File: src/rtl/transaccion_rr_scheduler.sv
// Round-robin scheduler moving words from 4 input FIFOs to 4 output FIFOs (dest = word MSBs).
// Optional push statistics are enabled by defining TRANSACCION_STATS_EN.
module transaccion_rr_scheduler #(
    parameter int FIFO_WORD_SIZE = 10
) (
    input  logic                        i_clk,
    input  logic                        i_reset,
    input  logic                        i_init,
    input  logic [3:0]                  i_fifo_in_empty,
    input  logic [4*FIFO_WORD_SIZE-1:0] i_fifo_in_data,
    input  logic [3:0]                  i_fifo_out_almost_full,
    output logic [3:0]                  o_pop_in,
    output logic [3:0]                  o_push_out,
    output logic [FIFO_WORD_SIZE-1:0]   o_data_out,
    output logic                        o_idle,
    output logic [1:0]                  o_state
`ifdef TRANSACCION_STATS_EN
    ,
    input  logic                        i_stat_req,
    input  logic [1:0]                  i_stat_idx,
    output logic [4:0]                  o_stat_data,
    output logic                        o_stat_valid
`endif
);

    localparam int W = FIFO_WORD_SIZE;

    typedef enum logic [1:0] {
        ST_RESET  = 2'b00,
        ST_INIT   = 2'b01,
        ST_IDLE   = 2'b10,
        ST_ACTIVE = 2'b11
    } state_t;

    state_t         r_state;
    logic           r_idle;
    logic [1:0]     r_rr_ptr;
    logic [3:0]     r_push;
    logic [W-1:0]   r_data;

    logic [1:0]     w_dest [4];
    logic [3:0]     w_eligible;
    logic           w_pop_allowed;
    logic           w_grant_valid;
    logic [1:0]     w_grant_idx;
    logic [W-1:0]   w_grant_word;
    logic [1:0]     w_grant_dest;

    // An input is skipped only if its own destination is almost full, so no head-of-line blocking.
    always_comb begin
        w_eligible = '0;
        for (int i = 0; i < 4; i++) begin
            w_dest[i]     = i_fifo_in_data[i*W + W-2 +: 2];
            w_eligible[i] = !i_fifo_in_empty[i] && !i_fifo_out_almost_full[w_dest[i]];
        end
    end

    assign w_pop_allowed = !i_reset && !i_init && (r_state == ST_IDLE || r_state == ST_ACTIVE);

    always_comb begin
        logic [1:0] v_cand;
        w_grant_valid = 1'b0;
        w_grant_idx   = r_rr_ptr;
        v_cand        = r_rr_ptr;
        for (int k = 1; k <= 4; k++) begin
            v_cand = r_rr_ptr + 2'(k);
            if (!w_grant_valid && w_pop_allowed && w_eligible[v_cand]) begin
                w_grant_valid = 1'b1;
                w_grant_idx   = v_cand;
            end
        end
    end

    assign w_grant_word = i_fifo_in_data[w_grant_idx*W +: W];
    assign w_grant_dest = w_dest[w_grant_idx];

    always_ff @(posedge i_clk) begin
        if (i_reset) begin
            r_state  <= ST_RESET;
            r_idle   <= 1'b0;
            r_rr_ptr <= 2'd3;
            r_push   <= '0;
            r_data   <= '0;
        end else begin
            r_push <= w_grant_valid ? (4'b0001 << w_grant_dest) : 4'b0000;
            if (w_grant_valid) begin
                r_data   <= w_grant_word;
                r_rr_ptr <= w_grant_idx;
            end
            // init overrides every state; a push already registered still goes out
            if (i_init) begin
                r_state <= ST_INIT;
                r_idle  <= 1'b0;
            end else begin
                case (r_state)
                    ST_RESET, ST_INIT: begin
                        r_state <= ST_IDLE;
                        r_idle  <= 1'b1;
                    end
                    ST_IDLE: begin
                        if (w_grant_valid) begin
                            r_state <= ST_ACTIVE;
                            r_idle  <= 1'b0;
                        end
                    end
                    ST_ACTIVE: begin
                        if (!w_grant_valid && r_push == 4'b0000) begin
                            r_state <= ST_IDLE;
                            r_idle  <= 1'b1;
                        end
                    end
                    default: begin
                        r_state <= ST_RESET;
                        r_idle  <= 1'b0;
                    end
                endcase
            end
        end
    end

    assign o_pop_in   = w_grant_valid ? (4'b0001 << w_grant_idx) : 4'b0000;
    assign o_push_out = r_push;
    assign o_data_out = r_data;
    assign o_idle     = r_idle;
    assign o_state    = r_state;

`ifdef TRANSACCION_STATS_EN
    logic [4:0] r_count [4];
    logic [4:0] r_stat_data;
    logic       r_stat_valid;

    // Per-output push counters saturate at 31 and are held clear during configuration.
    always_ff @(posedge i_clk) begin
        if (i_reset || i_init) begin
            for (int j = 0; j < 4; j++) begin
                r_count[j] <= '0;
            end
        end else begin
            for (int j = 0; j < 4; j++) begin
                if (r_push[j] && r_count[j] != 5'd31) begin
                    r_count[j] <= r_count[j] + 5'd1;
                end
            end
        end
    end

    always_ff @(posedge i_clk) begin
        if (i_reset) begin
            r_stat_valid <= 1'b0;
            r_stat_data  <= '0;
        end else begin
            r_stat_valid <= i_stat_req;
            r_stat_data  <= i_stat_req ? r_count[i_stat_idx] : 5'd0;
        end
    end

    assign o_stat_data  = r_stat_data;
    assign o_stat_valid = r_stat_valid;
`endif

endmodule
File: config.mk
export PLATFORM = ihp-sg13g2
export DESIGN_NAME = transaccion_rr_scheduler
export DESIGN_NICKNAME = d
export VERILOG_FILES = /design/src/rtl/transaccion_rr_scheduler.sv
export SDC_FILE = /design/constraint.sdc
export NUM_CORES = 1
export LEC_CHECK = 0
export BUFFER_PORTS_ARGS = -buffer_cell sg13g2_buf_2
export CAP_MARGIN = 30
export CORE_AREA = 25 25 107 110
export CTS_BUF_LIST = sg13g2_buf_16
export DETAILED_ROUTE_END_ITERATION = 12
export DIE_AREA = 0 0 132 135
export GPL_ROUTABILITY_DRIVEN = 0
export GPL_TIMING_DRIVEN = 1
export PLACE_DENSITY_LB_ADDON = 0.12
export SYNTH_ARGS = -nofsm -noshare
export SYNTH_HDL_FRONTEND = slang
export SYNTH_SLANG_ARGS = --single-unit
File: constraint.sdc
create_clock -name i_clk -period 3.77 [get_ports i_clk]
set_input_delay 0.754 -clock i_clk [delete_from_list [all_inputs] [get_ports i_clk]]
set_output_delay 0.754 -clock i_clk [all_outputs]
set_load 0.005 [all_outputs]
==> impl_metrics.csv, run 1 <==
group,metric,value,unit
status,status,"complete, no violations",
critical_path,r2r-start,"r_rr_ptr[0]$_SDFFE_PP1P_",
global_routing,grt_pass1_wl,11.2,mm
global_routing,grt_pass1_vias,1742,
power_and_ir_drop,ir_worst_vdd,1.07,mV
hold_path,worstHoldStart,"o_data_out[9]$_SDFFE_PP0P_",
routing,topRoutingLayerUsed,"Metal4",
critical_path,rrSetupSlack,1.92,ns
timing,slew_violations,0,
floorplanning,die_area,17800,um^2
floorplanning,fp.dieH,135,um
clock_tree,cts.reportedPaths.clkPinSlew,0.02,ns
synth,synth_top_area_share,32.0,%
routing,routedWlPerCell,23.9,um
global_routing,antenna_found_initial,0,
floorplanning,coreArea,6750,um^2
critical_path,critPathMaxStageDelay,0.19,ns
critical_path,cp-end-kind,"output port",
placement,place.port_buffers,71,
floorplanning,rows,22,
hold_path,hold_path_depth,2,
synth,yosys_warnings,1,
timing,setup_viol,0,
global_routing,gr-total-overflow,0,
synth,syn_inst,217,
layout,fin_nets,365,
timing,max_clock_freq,367,MHz
floorplanning,io_pins,72,
synth,netlist_area,2910,um^2
clock_tree,clock_latency,0.13,ns
global_routing,grt_use_total,5.74,%
synth,synth_ff_type,"dfrbpq_1",
critical_path,critPathMaxFanout,8,
synth,synth.distinct_cells,26,
routing,first_pass_iters,4,
floorplanning,die_width,132,um
routing,via_count,1753,
critical_path,startpoint,"i_fifo_in_data[28]",
timing,skew,0.00126,ns
clock_tree,root_buffer,"buf_16",
hold_path,min_path_type,"reg -> reg",
timing,worst_slack,1.04,ns
timing,rsz0062_at_grt,"no",
synth,synth_area_per_cell,13.4,um^2
global_routing,grt_start_max_net_pins,9,
clock_tree,cts_hold_buffers,0,
timing,fin_setup_tns,0,ns
timing,fanout_violations,0,
critical_path,reg2reg_to,"o_data_out[1]$_SDFFE_PP0P_",
timing,relSlewSlack,84.4,%
flow_run,cap_violations,0,
routing,viasPerCell,5.60,
critical_path,startpoint_type,"input pin",
synth,yosysMostFrequentCell,"inv_1",
synth,synth_seq_area_share,32.0,%
clock_tree,cts_sinks,19,
routing,drc,0,
power_and_ir_drop,total_leakage_power,196,nW
synth,ys_ff_latch,19,
critical_path,crit_path_top_delay_cell,"mux2_1",
clock_tree,cts_buffers,5,
floorplanning,start_util,43.1,%
timing,worstMarginPinSlew,0.391,ns
layout,antenna_cells,0,
synth,synth_common_cells,"inv_1 (26), o21ai_1 (23), a21oi_1 (20)",
timing,hold_viol,0,
clock_tree,cts_tree,"built",
placement,pre_cts_slack,1.04,ns
routing,drt-metal2-wl,4.08,mm
power_and_ir_drop,pwr_density_cell,160,nW/um^2
timing,finalCritPeriodShare,72.3,%
routing,drt-total-wl,7.49,mm
layout,drive_gt1_share,25.6,%
clock_tree,cts_resized,0,
critical_path,worstPathCellList,"buf_2 > mux2_1 > or3_1 > and4_1 > or3_1 > a21oi_2 > nand2_2 > and2_1 > buf_2",
routing,metal3WireLength,3.18,mm
synth,synth_area_leaders,"dfrbpq_1 (32%), and3_1 (8.3%), o21ai_1 (7.2%), a21oi_1 (6.2%), mux2_1 (5.6%)",
critical_path,crit_arrival,1.97,ns
routing,wl_metal4,226,um
critical_path,required,3.02,ns
routing,first_iter_violations,100,
clock_tree,cts_setup_buffers,0,
routing,ant_nets,0,
synth,yosysTopAreaCell,"dfrbpq_1",
placement,hpwl,6.36,mm
layout,fillers,406,
floorplanning,tapCellCount,0,
critical_path,rr_worst_depth,11,
layout,synthToLayoutAreaGrowth,34.6,%
timing,min_period,2.73,ns
critical_path,worstSetupPathType,"in -> out",
clock_tree,ctsLongestPathBuffers,2,
clock_tree,htreeDepth,2,
hold_path,hold_end,"o_data_out[9]$_SDFFE_PP0P_",
-- cell usage in the layout (no fill, tap or decap) --
cell / instances
buf_2: 71
inv_1: 27
o21ai_1: 23
a21oi_1: 20
and3_1: 19
dfrbpq_1: 19
tiehi: 19
nand2_1: 13
nand3_1: 12
buf_1: 11
mux2_1: 9
nor3_1: 9
nor4_1: 9
nand2b_1: 8
nor2_1: 7
or2_1: 5
buf_16: 5
or3_1: 4
nor2b_1: 4
and2_1: 3
a21o_1: 3
a221oi_1: 3
mux4_1: 3
a21oi_2: 2
nand2_2: 2
nand3b_1: 2
and4_1: 1
-- through the flow --
stage               std cells  cell area [um^2]  utilization (%)  power [mW]  hold WS [ns]
detailed placement        307              3680             54.6       0.366         0.293
floorplan                 235              3040                -       0.331         0.281
CTS                       313              3910             58.0       0.628         0.301
global placement          307              3680             54.6       0.366         0.291
finish                    313              3910             58.0       0.626         0.300
global route              313              3910             58.0       0.648         0.327
-- worst max-delay path by stage --
stage / to / slack [ns]
after floorplan: o_pop_in[3] / 1.22
after global placement: o_pop_in[1] / 1.07
after detailed placement: o_pop_in[1] / 1.04
after CTS: o_pop_in[1] / 1.03
after global routing: o_pop_in[2] / 0.92
final: o_pop_in[1] / 1.04
-- state kept, by name (all words and copies together), names as in the netlist --
name        cells
o_data_out     10
o_idle          1
o_push_out      4
o_state         2
r_rr_ptr        2
-- cell families after synthesis --
kind of cell	Yosys count	share of synthesized area, %
simple gates	98	33.3
buf+inv	36	7.62
flops	19	32.0
compound gates	51	17.2
mux	12	9.55
other cells	1	0.250
-- report_power, final --
part           switching [mW]  internal (mW)
registers             0.00279          0.279
logic                  0.0405         0.0424
clock network          0.0671          0.193
-- worst max-delay path: cells and delay by family --
kind	cells	cell delay [ns]
mux	1	0.19
simple gates	5	0.75
compound gates	1	0.13
buf+inv	2	0.14
-- final cells by class --
type                       instances  area (um^2)  area share [%]
multi-input combinational        161         1750            44.6
sequential                        19          931            23.8
timing repair buffer              82          724            18.5
clock buffer                       5          227            5.80
inverter                          26          142            3.62
tie                               19          138            3.52
clock inverter                     1         5.44           0.139
-- metal layers --
layer	track usage [%]	vias to the layer above
Metal5	0	-
Metal2	15.4	763
Metal1	-	955
Metal3	8.49	35
Metal4	0	0
(Power assumes the default switching activity.)
==> run 2: changes to the inputs <==
- clock period: 3.77 -> 2.5 ns (I/O delays scaled with it)
==> impl_metrics.csv, run 2 (same netlist as run 1, synthesis figures left out) <==
group,metric,value,unit
routing,viasPerCell,5.55,
routing,via_count,1737,
routing,first_pass_iters,4,
power_and_ir_drop,total_leakage_power,196,nW
hold_path,min_path_type,"reg -> reg",
critical_path,cp_common_cell,"buf_2",
placement,place.port_buffers,71,
layout,drive_gt1_share,25.6,%
timing,max_clock_freq,436,MHz
flow_run,cap_violations,0,
critical_path,required,2.00,ns
timing,skew,0.000632,ns
clock_tree,htreeDepth,2,
layout,fin_nets,365,
timing,slew_violations,0,
timing,worstMarginPinSlew,0.399,ns
timing,relSlewSlack,84.1,%
layout,final_cell_mix,"buf_2 (71), inv_1 (27), o21ai_1 (23)",
global_routing,grt_pass1_vias,1712,
global_routing,gr-total-overflow,0,
routing,first_iter_violations,73,
layout,largest_reg_flops,10,
floorplanning,die_width,132,um
layout,final_common_cell,"buf_2",
floorplanning,tapCellCount,0,
global_routing,antenna_found_initial,0,
timing,hold_viol,0,
clock_tree,cts_resized,0,
critical_path,crit_family,"simple AND/OR/NAND/NOR gates",
floorplanning,fp.dieH,135,um
critical_path,cp_num_buf_inv,2,
timing,hold_ws,0.307,ns
floorplanning,die_area,17800,um^2
clock_tree,cts_buffers,5,
critical_path,critPathMaxFanout,8,
critical_path,crit_path_top_delay_cell,"and3_1",
placement,hpwl,6.39,mm
clock_tree,cts_setup_buffers,0,
critical_path,crit_arrival,1.80,ns
floorplanning,rows,22,
critical_path,worstSetupPathType,"in -> out",
clock_tree,cts_tree,"built",
global_routing,grt_pass1_wl,11.1,mm
power_and_ir_drop,ir_worst_vdd,1.12,mV
floorplanning,coreArea,6750,um^2
timing,min_period,2.30,ns
layout,antenna_cells,0,
routing,ant_nets,0,
timing,fanout_violations,0,
global_routing,grt_start_max_net_pins,9,
timing,rsz0062_at_grt,"no",
placement,pre_cts_slack,0.224,ns
layout,synthToLayoutAreaGrowth,34.6,%
routing,drc,0,
critical_path,worstPathCellList,"buf_2 > mux2_1 > or3_1 > and4_1 > a21oi_1 > and3_1 > nor2b_1 > buf_2",
timing,setup_viol,0,
layout,final_util,58.0,%
clock_tree,root_buffer,"buf_16",
critical_path,cp-end-kind,"output port",
timing,worst_slack,0.204,ns
clock_tree,cts_hold_buffers,0,
power_and_ir_drop,pwr_density_cell,242,nW/um^2
critical_path,critPathMaxStageDelay,0.28,ns
floorplanning,io_pins,72,
global_routing,grt_use_total,5.71,%
routing,routedWlPerCell,24.4,um
timing,finalCritPeriodShare,91.8,%
floorplanning,start_util,43.1,%
clock_tree,cts_sinks,19,
clock_tree,ctsLongestPathBuffers,2,
clock_tree,clock_latency,0.13,ns
clock_tree,cts.reportedPaths.clkPinSlew,0.02,ns
critical_path,startpoint_type,"input pin",
status,status,"complete, no violations",
layout,fillers,407,
routing,drt-total-wl,7.63,mm
timing,fin_setup_tns,0,ns
power_and_ir_drop,finalPower,0.946,mW
[run 2: cell counts in the layout (fill, tap and decap cells not counted)]
Identical to the previous run, type by type.
[run 2: stage by stage]
| step | instances | area, um^2 |
|---|---|---|
| 2_1_floorplan | 235 | 3040 |
| 3_3_place_gp | 307 | 3680 |
| 3_5_place_dp | 307 | 3680 |
| 4_1_cts | 313 | 3910 |
| 5_1_grt | 313 | 3910 |
| 6_report | 313 | 3910 |
[run 2: area by class of cell]
cell class | count | area (um^2) | area share [%]
Clock buffer | 5 | 227 | 5.80
Clock inverter | 1 | 5.44 | 0.139
Inverter | 26 | 142 | 3.62
Multi-Input combinational cell | 161 | 1750 | 44.6
Sequential cell | 19 | 931 | 23.8
Tie cell | 19 | 138 | 3.52
Timing Repair Buffer | 82 | 724 | 18.5
[run 2: worst reg2reg max path: stages (launching register included)]
cell and delay [ns]:
dfrbpq_1 0.19, buf_1 0.16, or2_1 0.13, nor4_1 0.04
nor4_1 0.23, a221oi_1 0.15, a21oi_2 0.15, buf_1 0.18
buf_1 0.18, a21oi_1 0.10, o21ai_1 0.10, nand3_1 0.10
[run 2: worst paths after layout]
kind / cells past startpoint / slack, ns / from / to
min: 2 / 0.31 / o_data_out[4]$_SDFFE_PP0P_ / o_data_out[4]$_SDFFE_PP0P_
max: 8 / 0.20 / i_fifo_in_data[28] / o_pop_in[3]
max reg2reg: 11 / 0.67 / r_rr_ptr[0]$_SDFFE_PP1P_ / o_data_out[0]$_SDFFE_PP0P_
min reg2reg: 2 / 0.31 / o_data_out[4]$_SDFFE_PP0P_ / o_data_out[4]$_SDFFE_PP0P_
[run 2: layer usage]
| metal | part of all wire (%) | track usage [%] | wire [um] |
|---|---|---|---|
| Metal3 | 42 | 8.51 | 3230 |
| Metal4 | 1.8 | 0 | 134 |
| Metal5 | 0 | 0 | 0 |
| Metal2 | 56 | 15.2 | 4270 |
[run 2: report_power, final]
part | internal [mW] | total [mW] | switching, mW
registers | 0.421 | 0.425 | 0.00432
logic | 0.0639 | 0.126 | 0.0616
clock network | 0.292 | 0.395 | 0.103
